--- src/rtl/hdc_seq_ctrl.sv ---
// Sequences HDC train/predict: meters feature beats, waits for set completion, then writes AM row or arg-max scans classes.
// Latency: cmd accept to FEED 1 cycle; set_done to am_we 1 cycle, to res_valid CLS_NUM+1 cycles; control outputs are registered.
// Backpressure: feat_valid bubbles stall the beat counters; res_ready low holds the result; cmd_ready stays low until IDLE.
module hdc_seq_ctrl #(
   parameter int FEAT_NUM = 16,
   parameter int SET_NUM  = 4,
   parameter int CLS_NUM  = 10,
   parameter int CLS_DW   = 4,
   parameter int SIM_W    = 10
) (
   input  logic              clk,
   input  logic              rst,
   input  logic              cmd_valid,
   output logic              cmd_ready,
   input  logic              cmd_op,
   input  logic [CLS_DW-1:0] cmd_label,
   input  logic              feat_valid,
   output logic              feat_ready,
   output logic              smp_en,
   input  logic              set_done,
   output logic              am_we,
   output logic [CLS_DW-1:0] am_waddr,
   output logic [CLS_DW-1:0] sim_idx,
   input  logic [SIM_W-1:0]  sim_val,
   output logic              res_valid,
   input  logic              res_ready,
   output logic [CLS_DW-1:0] res_class,
   output logic [SIM_W-1:0]  res_score,
   output logic              busy,
   output logic              err
);

   localparam int FW = (FEAT_NUM > 1) ? $clog2(FEAT_NUM) : 1;
   localparam int SW = (SET_NUM > 1) ? $clog2(SET_NUM) : 1;
   localparam logic [FW-1:0]     FEAT_LAST = FW'(FEAT_NUM - 1);
   localparam logic [SW-1:0]     SMP_LAST  = SW'(SET_NUM - 1);
   localparam logic [CLS_DW-1:0] SCAN_LAST = CLS_DW'(CLS_NUM - 1);
   localparam logic [CLS_DW:0]   CLS_LIM   = (CLS_DW + 1)'(CLS_NUM);

   typedef enum logic [2:0] {
      S_IDLE,
      S_FEED,
      S_WAIT,
      S_WRITE,
      S_SCAN,
      S_DONE
   } state_t;

   state_t              state;
   state_t              state_nxt;
   logic                op_q;
   logic [CLS_DW-1:0]   label_q;
   logic                lbl_bad_q;
   logic [FW-1:0]       feat_cnt;
   logic [SW-1:0]       smp_cnt;
   logic [CLS_DW-1:0]   scan_cnt;
   logic [SIM_W-1:0]    best_val;
   logic [CLS_DW-1:0]   best_idx;
   logic                cmd_acc;
   logic                last_beat;
   logic                take;
   logic [SIM_W-1:0]    cand_val;
   logic [CLS_DW-1:0]   cand_idx;

   // Encoder enable is the raw beat handshake so the encoder sees the beat in the same cycle.
   assign smp_en  = feat_valid & feat_ready;
   assign cmd_acc = cmd_valid & cmd_ready;
   // scan_cnt is parked at 0 outside SCAN, so it doubles as the score-select index.
   assign sim_idx = scan_cnt;

   // Next-state decode plus the running arg-max candidate (first cycle loads, later only strictly greater wins).
   always_comb begin
      state_nxt = state;
      last_beat = smp_en && (feat_cnt == FEAT_LAST) && (smp_cnt == SMP_LAST);
      take      = (scan_cnt == '0) || (sim_val > best_val);
      cand_val  = take ? sim_val  : best_val;
      cand_idx  = take ? scan_cnt : best_idx;
      case (state)
         S_IDLE:  if (cmd_acc) state_nxt = S_FEED;
         S_FEED:  if (last_beat) state_nxt = S_WAIT;
         S_WAIT: begin
            if (set_done) begin
               if (op_q)           state_nxt = S_SCAN;
               else if (lbl_bad_q) state_nxt = S_IDLE;
               else                state_nxt = S_WRITE;
            end
         end
         S_WRITE: state_nxt = S_IDLE;
         S_SCAN:  if (scan_cnt == SCAN_LAST) state_nxt = S_DONE;
         S_DONE:  if (res_valid && res_ready) state_nxt = S_IDLE;
         default: state_nxt = S_IDLE;
      endcase
   end

   // State, counters, latched command and registered outputs decoded from the next state.
   always_ff @(posedge clk) begin
      if (rst) begin
         state      <= S_IDLE;
         op_q       <= 1'b0;
         label_q    <= '0;
         lbl_bad_q  <= 1'b0;
         feat_cnt   <= '0;
         smp_cnt    <= '0;
         scan_cnt   <= '0;
         best_val   <= '0;
         best_idx   <= '0;
         cmd_ready  <= 1'b1;
         feat_ready <= 1'b0;
         am_we      <= 1'b0;
         am_waddr   <= '0;
         res_valid  <= 1'b0;
         res_class  <= '0;
         res_score  <= '0;
         busy       <= 1'b0;
         err        <= 1'b0;
      end else begin
         state      <= state_nxt;
         cmd_ready  <= (state_nxt == S_IDLE);
         feat_ready <= (state_nxt == S_FEED);
         busy       <= (state_nxt != S_IDLE);
         am_we      <= (state_nxt == S_WRITE);
         am_waddr   <= (state_nxt == S_WRITE) ? label_q : '0;
         res_valid  <= (state_nxt == S_DONE);

         if (cmd_acc) begin
            op_q    <= cmd_op;
            label_q <= cmd_label;
            if (!cmd_op && ({1'b0, cmd_label} >= CLS_LIM)) begin
               lbl_bad_q <= 1'b1;
               err       <= 1'b1;
            end else begin
               lbl_bad_q <= 1'b0;
            end
         end

         // A set completion while still feeding means the encoder and controller are out of step.
         if ((state == S_FEED) && set_done) err <= 1'b1;

         if (smp_en) begin
            if (feat_cnt == FEAT_LAST) begin
               feat_cnt <= '0;
               smp_cnt  <= (smp_cnt == SMP_LAST) ? '0 : smp_cnt + 1'b1;
            end else begin
               feat_cnt <= feat_cnt + 1'b1;
            end
         end

         if (state == S_SCAN) begin
            best_val <= cand_val;
            best_idx <= cand_idx;
            if (scan_cnt == SCAN_LAST) begin
               scan_cnt  <= '0;
               res_class <= cand_idx;
               res_score <= cand_val;
            end else begin
               scan_cnt <= scan_cnt + 1'b1;
            end
         end
      end
   end

endmodule

--- config.mk ---
export PLATFORM = ihp-sg13g2
export DESIGN_NAME = hdc_seq_ctrl
export DESIGN_NICKNAME = d
export VERILOG_FILES = /design/src/rtl/hdc_seq_ctrl.sv
export SDC_FILE = /design/constraint.sdc
export NUM_CORES = 1
export LEC_CHECK = 0
export BUFFER_PORTS_ARGS = -buffer_cell sg13g2_buf_2
export CORE_MARGIN = 25
export CORE_UTILIZATION = 33
export DETAILED_ROUTE_END_ITERATION = 7
export GPL_ROUTABILITY_DRIVEN = 0
export PLACE_DENSITY_LB_ADDON = 0.15
export REMOVE_ABC_BUFFERS = 1
export SLEW_MARGIN = 5
export SYNTH_ARGS = -nofsm -noshare
export SYNTH_HDL_FRONTEND = slang
export SYNTH_SLANG_ARGS = --single-unit
--- constraint.sdc ---
create_clock -name clk -period 1.65 [get_ports clk]
set_clock_uncertainty 0.15 [all_clocks]
set_input_delay 0.2475 -clock clk [delete_from_list [all_inputs] [get_ports clk]]
set_output_delay 0.2475 -clock clk [all_outputs]
set_load 0.03 [all_outputs]
==> impl_metrics.tcl, run 1 <==
set metrics [dict create \
    path_class "primary input to flip-flop" \
    tap_cells 0 \
    place_area_mm2 0.00626 \
    drtIter0Drc 93 \
    rsz0062_at_grt "false" \
    slowest_delay_ns 0.36 \
    diodes 0 \
    die-area_mm2 0.0314 \
    ys.flop_type "dfrbpq_1" \
    status "complete, but fails checks" \
    pin_count 50 \
    cap_violations 0 \
    switching_power_w 0.000505 \
    ys_types 33 \
    critical_path.slowest_cell "dlygate4sd3_1" \
    powerDensity_mw_per_mm2 463 \
    clock.fmax_mhz 636 \
    cts_root_buf "buf_4" \
    dr.pass1.iters 4 \
    fp.coreArea_mm2 0.0158 \
    synth_seq_cells 57 \
    synth_cells 315 \
    min_period_ns 1.57 \
    slew_viol_final 0 \
    worst_setup_path_start_kind "primary input" \
    hold_viol 0 \
    p_leak_nw 588 \
    synth_area_mm2 0.00534 \
    track_usage 0.0462 \
    antenna_found_initial 0 \
    drtAntennaViolNets 0 \
    drv_fanout 1 \
    viasPerCell 5.10 \
    clkTransAtPathRegs_ns 0.03 \
    synth_warnings 1 \
    final_nets 484 \
    cts_max_level 4 \
    stdcell_area_mm2 0.00692 \
    min_period_over_period 0.953 \
    hp-class "primary input to flip-flop" \
    arrival_ns 1.64 \
    nFillCells 991 \
    p_sw_frac 0.158 \
    cp_max_fo 6 \
    multi_input_area_mm2 0.00227 \
    cts_tree "done" \
    place_inst 431 \
    numCtsBuffers 17 \
    tightest_slew_ns 0.379 \
    pre_cts_slack_ns -0.0298 \
    clock_sinks 57 \
    final_cells 468 \
    wl_um 10000 \
    internal_power_w 0.00270 \
    grt_pass1_wl_um 16200 \
    violations "max-fanout violations" \
    seq_power_share 0.593 \
    synth.avg_cell_area_um2 17.0 \
    drc 0 \
    hold_slack_ns 0.0188 \
    die_h_um 177 \
    cp-end-kind "flip-flop" \
    grt_start_max_net_pins 17 \
    postCtsSetupRepairBufs 0 \
    clockBufferDepth 2 \
    regArea_mm2 0.00280 \
    rows 33 \
    timing.final.ws_setup_ns 0.0781 \
    cp.required_ns 1.71 \
    area_growth_pct 29.5 \
    wire_per_inst_um 21.4 \
    vias 2388 \
    dp_hpwl_um 7710 \
    die_w_um 177 \
    ir_drop_mv 4.44 \
    clock_power_share 0.361 \
    finalSetupViolations 0 \
    p_comb_frac 0.045 \
    drive_above_1_share 0.182 \
    grt_overflow_total 0 \
    start_util 0.338 \
    relSlewSlack 0.849 \
    synth-seq-area-share 0.523 \
    path_cells "dlygate4sd3_1 -> buf_2 -> xor2_1 -> nor4_2 -> and3_1 -> o21ai_1 -> and4_2 -> nor2_2 -> buf_8 -> mux2_1" \
    clkLatencyLatePin_ns 0.33 \
    grt_pass1_vias 2623 \
    port_buffers 49 \
]
==> power by group through the flow <==
stage               Combinational [W]  Clock, W  Sequential (W)
CTS                          0.000145   0.00119         0.00190
floorplan                   0.0000572         0         0.00192
global route                 0.000164   0.00126         0.00190
detailed placement           0.000125         0         0.00192
finish                       0.000145   0.00116         0.00190
global placement             0.000126         0         0.00192
==> Yosys cell counts (2+ instances only) <==
cell type / instances / area, µm²
nor4_1: 2 / 21.8
nand3_1: 34 / 308
nor4_2: 2 / 43.5
o21ai_1: 15 / 136
a21o_1: 2 / 25.4
a221oi_1: 2 / 29.0
and4_1: 3 / 43.5
and2_1: 10 / 90.7
buf_1: 6 / 43.5
xor2_1: 8 / 116
dfrbpq_1: 57 / 2790
buf_8: 5 / 118
nand2_1: 33 / 240
nor2b_1: 18 / 163
nand3b_1: 10 / 127
xnor2_1: 9 / 131
nor2_1: 30 / 218
nor3_1: 4 / 36.3
mux2_1: 11 / 200
nor2b_2: 2 / 25.4
buf_2: 2 / 18.1
a21oi_1: 19 / 172
inv_1: 16 / 87.1
nand2b_1: 6 / 54.4
==> per-stage QoR <==
step | utilization | TNS (ns) | power [W]
2_1_floorplan | - | -0.429 | 0.00198
3_3_place_gp | 0.396 | 0 | 0.00204
3_5_place_dp | 0.396 | -0.0522 | 0.00204
4_1_cts | 0.437 | 0 | 0.00324
5_1_grt | 0.438 | 0 | 0.00332
6_report | 0.438 | 0 | 0.00320
==> worst max-delay path, delay by kind of cell <==
kind | cells | cell delay, ns
buffers and inverters | 3 | 0.57
and+or+nand+nor | 4 | 0.49
muxes | 1 | 0.15
xor gates and xnor gates | 1 | 0.11
AOI/OAI and AO/OA | 1 | 0.06
==> registers in the layout, indices dropped and copies added (netlist names), 2 cells and up <==
| signal | flops |
|---|---|
| best_val | 10 |
| am_waddr | 4 |
| res_score | 10 |
| label_q | 4 |
| feat_cnt | 4 |
| res_class | 4 |
| smp_cnt | 2 |
| best_idx | 4 |
| state | 3 |
| sim_idx | 4 |
==> routing by layer <==
layer	track usage	wire [µm]	vias to the layer above
Metal1	-	-	1344
Metal5	0	0	-
Metal3	0.0756	4360	16
Metal2	0.113	5560	1028
Metal4	0	111	0
==> path summary, 6_finish.rpt <==
path	from	end	slack [ns]	cells after the start
max	sim_val[5]	best_val[8]	0.08	10
max reg2reg	best_val[0]	res_score[6]	0.14	9
min reg2reg	label_q[3]	am_waddr[3]	0.12	1
min	sim_val[6]	res_score[6]	0.02	3
==> area by class of cell <==
cell class,instances,share of cell area
clock inverters,7,0.00551
inverters,16,0.0126
repair buffers,87,0.133
clock buffers,17,0.0566
tie cells,57,0.0598
multi-input cells,227,0.328
flip-flops and latches,57,0.404
==> cells in the final DEF, fill, tap and decap left out, types with 2 or more instances in the layout <==
cell,count
a21o_1,2
a21oi_1,19
a221oi_1,2
and2_1,9
and4_1,2
buf_1,16
buf_2,52
buf_4,3
buf_8,20
dfrbpq_1,54
dfrbpq_2,3
dlygate4sd3_1,13
inv_1,23
mux2_1,11
nand2_1,33
nand2b_1,6
nand3_1,34
nand3b_1,10
nor2_1,30
nor2b_1,18
nor2b_2,2
nor3_1,4
nor4_1,2
nor4_2,2
o21ai_1,15
tiehi,57
xnor2_1,9
xor2_1,8
==> logic make-up (layout without fill, tap and decap cells) <==
logic type             Yosys count  count (layout)  share of synthesized area
flip-flops                      57              57                      0.523
multiplexers                    11              11                     0.0374
other                            1              57                    0.00136
AO/OA/AOI/OAI                   39              39                     0.0699
buffers and inverters           30             127                     0.0526
XOR/XNOR                        17              17                     0.0462
AND/OR/NAND/NOR                160             160                      0.270
==> repair_timing <==
item | in CTS | in global routing
endpoints found under the hold margin | 13 | 0
gates resized for setup | 0 | 6
endpoints found under the setup margin | 0 | 24
hold buffers | 13 | 0
(Power assumes the default switching activity.)
==> inputs of run 2 (changes only) <==
--- a/config.mk
+++ b/config.mk
@@ -5,6 +5,7 @@
 export SDC_FILE = /design/constraint.sdc
 export NUM_CORES = 1
 export LEC_CHECK = 0
+export ABC_AREA = 1
 export BUFFER_PORTS_ARGS = -buffer_cell sg13g2_buf_2
 export CORE_MARGIN = 25
 export CORE_UTILIZATION = 33
==> run 2 against run 1 <==
Register-to-register slack better by 0.02 ns. Power is 1.0% higher. Sequential share of layout area increased by 0.12 points. The run still ends with max-fanout violations unresolved. Sequential power barely moved. Synthesized cell count increased by 9.8%. Highest routed layer unchanged. Count of clock-buffer cells in the layout did not move. Critical path depth increased by 3. Design area is 0.42% lower. Largest cell class unchanged. Area after synthesis is 2.9% higher. Clock power is essentially flat. First-iteration DRC count fell by 22%.
==> impl_metrics.tcl, run 2 <==
set metrics [dict create \
    status "complete, but fails checks" \
    violations "max-fanout violations" \
    vias 2438 \
    top_layer_used "Metal4" \
    internal_power_w 0.00270 \
    die_h_um 179 \
    relSlewSlack 0.880 \
    synth_warnings 1 \
    yosys-top-cells-count "dfrbpq_1 (57), nor2_1 (41), inv_1 (37)" \
    track_usage 0.0460 \
    synthMuxAreaShare 0 \
    die-area_mm2 0.0321 \
    grt_start_max_net_pins 17 \
    grt_overflow_total 0 \
    synth_compound_area_frac 0.135 \
    p_sw_frac 0.164 \
    dp_hpwl_um 7840 \
    synth_top_area_frac 0.508 \
    cp.required_ns 1.71 \
    final_common_cell "tiehi" \
    drc 0 \
    dr.pass1.iters 4 \
    antenna_found_initial 0 \
    hold_viol 0 \
    viasPerCell 4.93 \
    synth_comb_area_leader "simple AND/OR/NAND/NOR gates" \
    die_w_um 179 \
    clock_power_share 0.361 \
    drive_above_1_share 0.287 \
    drtIter0Drc 73 \
    synth_most_common_cell "dfrbpq_1" \
    worst_setup_path_start_kind "flip-flop" \
    grt_pass1_wl_um 16200 \
    synth_xor_area_frac 0.00792 \
    drv_fanout 1 \
    cts_max_level 4 \
    pin_count 50 \
    synth_area_leaders "dfrbpq_1 (51%), nand2_2 (6.1%), nor2_1 (5.4%)" \
    cp-end-kind "flip-flop" \
    metal3_length_um 4630 \
    rows 33 \
    path_class "flip-flop to flip-flop" \
    diodes 0 \
    clock_sinks 57 \
    yosys.area_share.simple 0.245 \
    switching_power_w 0.000530 \
    numCtsBuffers 17 \
    area_growth_pct 25.4 \
    p_leak_nw 597 \
    start_util 0.344 \
    synth_seq_cells 57 \
    fp.coreArea_mm2 0.0160 \
    cts_tree "done" \
    grt_pass1_vias 2640 \
    min_period_over_period 0.903 \
    ys.flop_type "dfrbpq_1" \
    finalPower_w 0.00323 \
    synth.avg_cell_area_um2 15.9 \
    ir_drop_mv 4.14 \
    arrival_ns 1.55 \
    synth_area_leader_cell "dfrbpq_1" \
    cp_max_fo 5 \
    synth_area_mm2 0.00550 \
    largestRegisters "best_val: 10 flops, res_score: 10 flops" \
    wl_metal4_um 85 \
    clkLatencyLatePin_ns 0.33 \
    clock.fmax_mhz 671 \
    clockBufferDepth 2 \
    final_nets 511 \
    wl_metal2_um 5320 \
    final_cells 495 \
    most-common-layout-cells "tiehi (57), dfrbpq_1 (56), buf_2 (53), inv_1 (44), nor2_1 (41)" \
    ys_types 29 \
    hp-class "primary input to flip-flop" \
    tightest_slew_ns 0.300 \
    drtAntennaViolNets 0 \
    rsz0062_at_grt "false" \
    p_comb_frac 0.049 \
    place_inst 461 \
    cts_root_buf "buf_4" \
    synth_cells 346 \
    tap_cells 0 \
    powerDensity_mw_per_mm2 470 \
    wire_per_inst_um 20.3 \
    cap_violations 0 \
    synth-seq-area-share 0.508 \
    wl_um 10000 \
    slew_viol_final 0 \
    finalSetupViolations 0 \
    seq_power_share 0.589 \
    clkTransAtPathRegs_ns 0.03 \
    min_period_ns 1.49 \
    port_buffers 49 \
]
-- run 2: path summary, 6_finish.rpt --
check	startpoint	endpoint	slack, ns	cells after the start
max	best_val[7]	best_val[2]	0.16	13
min	feat_valid	feat_cnt[0]	0.03	5
max reg2reg	best_val[7]	best_val[2]	0.16	13
min reg2reg	label_q[0]	am_waddr[0]	0.12	2
-- run 2: power by group through the flow --
stage          registers [W]  clock network (W)  logic [W]
5_1_grt              0.00191            0.00128   0.000180
3_5_place_dp         0.00193                  0   0.000145
6_report             0.00191            0.00117   0.000159
3_3_place_gp         0.00192                  0   0.000145
4_1_cts              0.00191            0.00121   0.000159
2_1_floorplan        0.00193                  0  0.0000808
-- run 2: per-stage QoR --
step                      cell area (µm²)  utilization  setup slack (ns)  setup TNS [ns]  hold slack [ns]
after floorplan                      5640            -            -0.817          -20.87            0.104
after global placement               6310        0.395            0.0209               0            0.113
after detailed placement             6310        0.395            0.0148               0            0.112
after CTS                            6870        0.430            0.0950               0          0.00978
after global routing                 6890        0.431           0.00152               0          0.00438
final                                6890        0.431             0.161               0           0.0339
-- run 2: metal layers --
layer,vias up,GRT usage
Metal4,0,0
Metal1,1406,-
Metal5,-,0
Metal3,22,0.0763
Metal2,1010,0.111
-- run 2: what timing repair did --
action / 4_1_cts / 5_1_grt
resized for setup: 0 / 4
endpoints found under the hold margin: 9 / 0
hold buffers: 8 / 0
setup endpoints to repair: 0 / 29
setup buffers: 0 / 2
-- run 2: final cells by class --
| class | instances | area [µm²] |
|---|---|---|
| Fill cell | 1021 | 9100 |
| Sequential cell | 57 | 2790 |
| Multi-Input combinational cell | 223 | 2130 |
| Timing Repair Buffer | 84 | 818 |
| Tie cell | 57 | 414 |
| Clock buffer | 17 | 392 |
| Inverter | 50 | 299 |
| Clock inverter | 7 | 38.1 |
-- run 2: kinds of logic (layout without fill, tap and decap cells) --
group	count (synthesis)	count (layout)
other cells	1	57
simple gates	151	151
compound gates	69	69
xor+xnor	3	3
flops	57	57
buf+inv	65	158
-- run 2: worst max-delay path: stages (launching register included) --
cell      delay (ns)
dfrbpq_1        0.21
nor2_1          0.07
nor4_2          0.16
nand2_1         0.07
nor2b_1         0.07
a22oi_1         0.07
nand2_2         0.05
nand2_2         0.07
nand2_2         0.06
nand2_2         0.11
buf_8           0.11
nand2_2         0.03
nand2_2         0.06
a21oi_2         0.06
==> inputs of run 3 (changes only) <==
--- a/config.mk
+++ b/config.mk
@@ -8,9 +8,10 @@
 export ABC_AREA = 1
 export BUFFER_PORTS_ARGS = -buffer_cell sg13g2_buf_2
 export CORE_MARGIN = 25
-export CORE_UTILIZATION = 33
+export CORE_UTILIZATION = 57
 export DETAILED_ROUTE_END_ITERATION = 7
 export GPL_ROUTABILITY_DRIVEN = 0
+export HOLD_SLACK_MARGIN = 0.15
 export PLACE_DENSITY_LB_ADDON = 0.15
 export REMOVE_ABC_BUFFERS = 1
 export SLEW_MARGIN = 5
==> run 3 against run 2 <==
The run still ends with max-fanout violations unresolved. Sequential power barely moved. Combinational power is 31% higher. Flip-flop and latch count unchanged. Sequential share of layout area shrank 2.6 points. Critical endpoint is now best_val[3].
==> impl_metrics.tcl, run 3 (same netlist as run 2, synthesis figures left out) <==
set metrics [dict create \
    drtIter0Drc 269 \
    clkTransAtPathRegs_ns 0.03 \
    clockBufferDepth 2 \
    critical_path.slowest_cell "dfrbpq_1" \
    min_period_over_period 0.943 \
    pin_count 50 \
    fin_setup_tns_ns 0 \
    tap_cells 0 \
    hold_slack_ns 0.145 \
    cp_top_family "simple AND/OR/NAND/NOR gates" \
    p_leak_nw 172 \
    clock.fmax_mhz 643 \
    viasPerCell 5.26 \
    final_nets 545 \
    most-common-layout-cells "tiehi (57), dfrbpq_1 (54), buf_2 (49), inv_1 (42), nor2_1 (38)" \
    slowest_delay_ns 0.20 \
    hold_depth 2 \
    path_class "flip-flop to flip-flop" \
    cp_common_cell "nand2_2" \
    port_buffers 49 \
    wire_per_inst_um 20.8 \
    track_usage 0.0688 \
    dp_hpwl_um 7550 \
    cts_root_buf "buf_4" \
    rows 25 \
    cp_max_fo 6 \
    grt_overflow_total 0 \
    r2r_cells 14 \
    min_to "res_class[3]" \
    dr.pass1.iters 4 \
    status "complete, but fails checks" \
    path_cells "inv_1 -> nor2_1 -> nor4_2 -> nand2_1 -> nor2b_1 -> a22oi_1 -> nand2_2 -> nand2_2 -> nand2_2 -> nand2_2 -> buf_8 -> nand2_2 -> nand2_2 -> a21oi_2" \
    die_w_um 148 \
    tightest_slew_ns 0.283 \
    drtAntennaViolNets 0 \
    worst_setup_path_start_kind "flip-flop" \
    cts_max_level 4 \
    drive_above_1_share 0.282 \
    final_cells 529 \
    violations "max-fanout violations" \
    hold_viol 0 \
    die_h_um 148 \
    cap_violations 0 \
    clkLatencyLatePin_ns 0.33 \
    place_inst 459 \
    finalSetupViolations 0 \
    antenna_found_initial 0 \
    regToRegStartpoint "best_val[6]" \
    area_growth_pct 34.1 \
    clock_sinks 57 \
    cts_tree "done" \
    cp-startpoint "best_val[6]" \
    min_period_ns 1.56 \
    stdcell_area_mm2 0.00737 \
    fp.coreArea_mm2 0.00921 \
    hp-class "flip-flop to flip-flop" \
    grt_pass1_wl_um 16800 \
    powerDensity_mw_per_mm2 446 \
    critical_path_buf_inv_count 2 \
    diodes 0 \
    numCtsBuffers 17 \
    vias 2781 \
    grt_pass1_vias 2737 \
    slew_viol_final 0 \
    ir_drop_mv 3.80 \
    cp.required_ns 1.70 \
    place_area_mm2 0.00629 \
    cp-end-kind "flip-flop" \
    start_util 0.597 \
    drc 0 \
    reg2reg_to "best_val[3]" \
    final_common_cell "tiehi" \
    relSlewSlack 0.887 \
    arrival_ns 1.61 \
    drv_fanout 1 \
    die-area_mm2 0.0220 \
    hold_start "res_class[3]" \
    largestRegisters "best_val: 10 flops, res_score: 10 flops" \
    grt_start_max_net_pins 17 \
    wl_um 11000 \
    ff2ff_setup_slack_ns 0.09 \
]
run 3: cell count changes in the layout (fill, tap and decap cells not counted), sizes merged:
cell	previous run	this run
dlygate4sd2	0	2
dlygate4sd3	8	26
buf	93	107
run 3: metal layers:
layer   up-vias  wire, µm  track usage
Metal5        -         0            0
Metal4        0       420            0
Metal3       64      4330       0.0975
Metal2     1250      6260        0.189
Metal1     1467         -            -
run 3: worst max-delay path by stage:
stage	cells after the start	slack, ns	end
floorplan	8	-0.82	busy
global placement	14	0.07	best_val[2]
detailed placement	15	0.04	best_idx[2]
CTS	18	0.02	best_idx[2]
global route	14	-0.02	best_val[3]
finish	14	0.09	best_val[3]
run 3: tightest hold or removal path: cells and delay by family, from the launching register on:
| kind | cells | cell delay (ns) |
|---|---|---|
| flip-flops | 1 | 0.18 |
| AND/OR/NAND/NOR | 2 | 0.09 |
run 3: layout make-up:
cell class                 instances  area [µm²]
sequential                        57        2800
multi-input combinational        223        2150
fill                             371        1840
timing repair buffer             118        1270
tie                               57         414
clock buffer                      17         392
inverter                          50         307
clock inverter                     7        38.1
run 3: where the power goes:
group          internal, W  total, W  switching (W)
combinational    0.0000986  0.000208       0.000109
clock             0.000741   0.00117       0.000432
sequential         0.00190   0.00191     0.00000810
total              0.00274   0.00329       0.000549
run 3: stage by stage:
stage	setup WS (ns)	total power, W	utilization
CTS	0.0179	0.00327	0.780
detailed placement	0.0407	0.00207	0.684
global placement	0.0720	0.00206	0.684
global route	-0.0164	0.00339	0.800
floorplan	-0.817	0.00201	-
finish	0.0947	0.00329	0.800
run 3: timing repair:
| action | 4_1_cts | 5_1_grt |
|---|---|---|
| setup buffers | 0 | 19 |
| endpoints found under the hold margin | 51 | 0 |
| hold buffers | 28 | 0 |
| setup endpoints to repair | 0 | 30 |
| gates resized for setup | 0 | 17 |
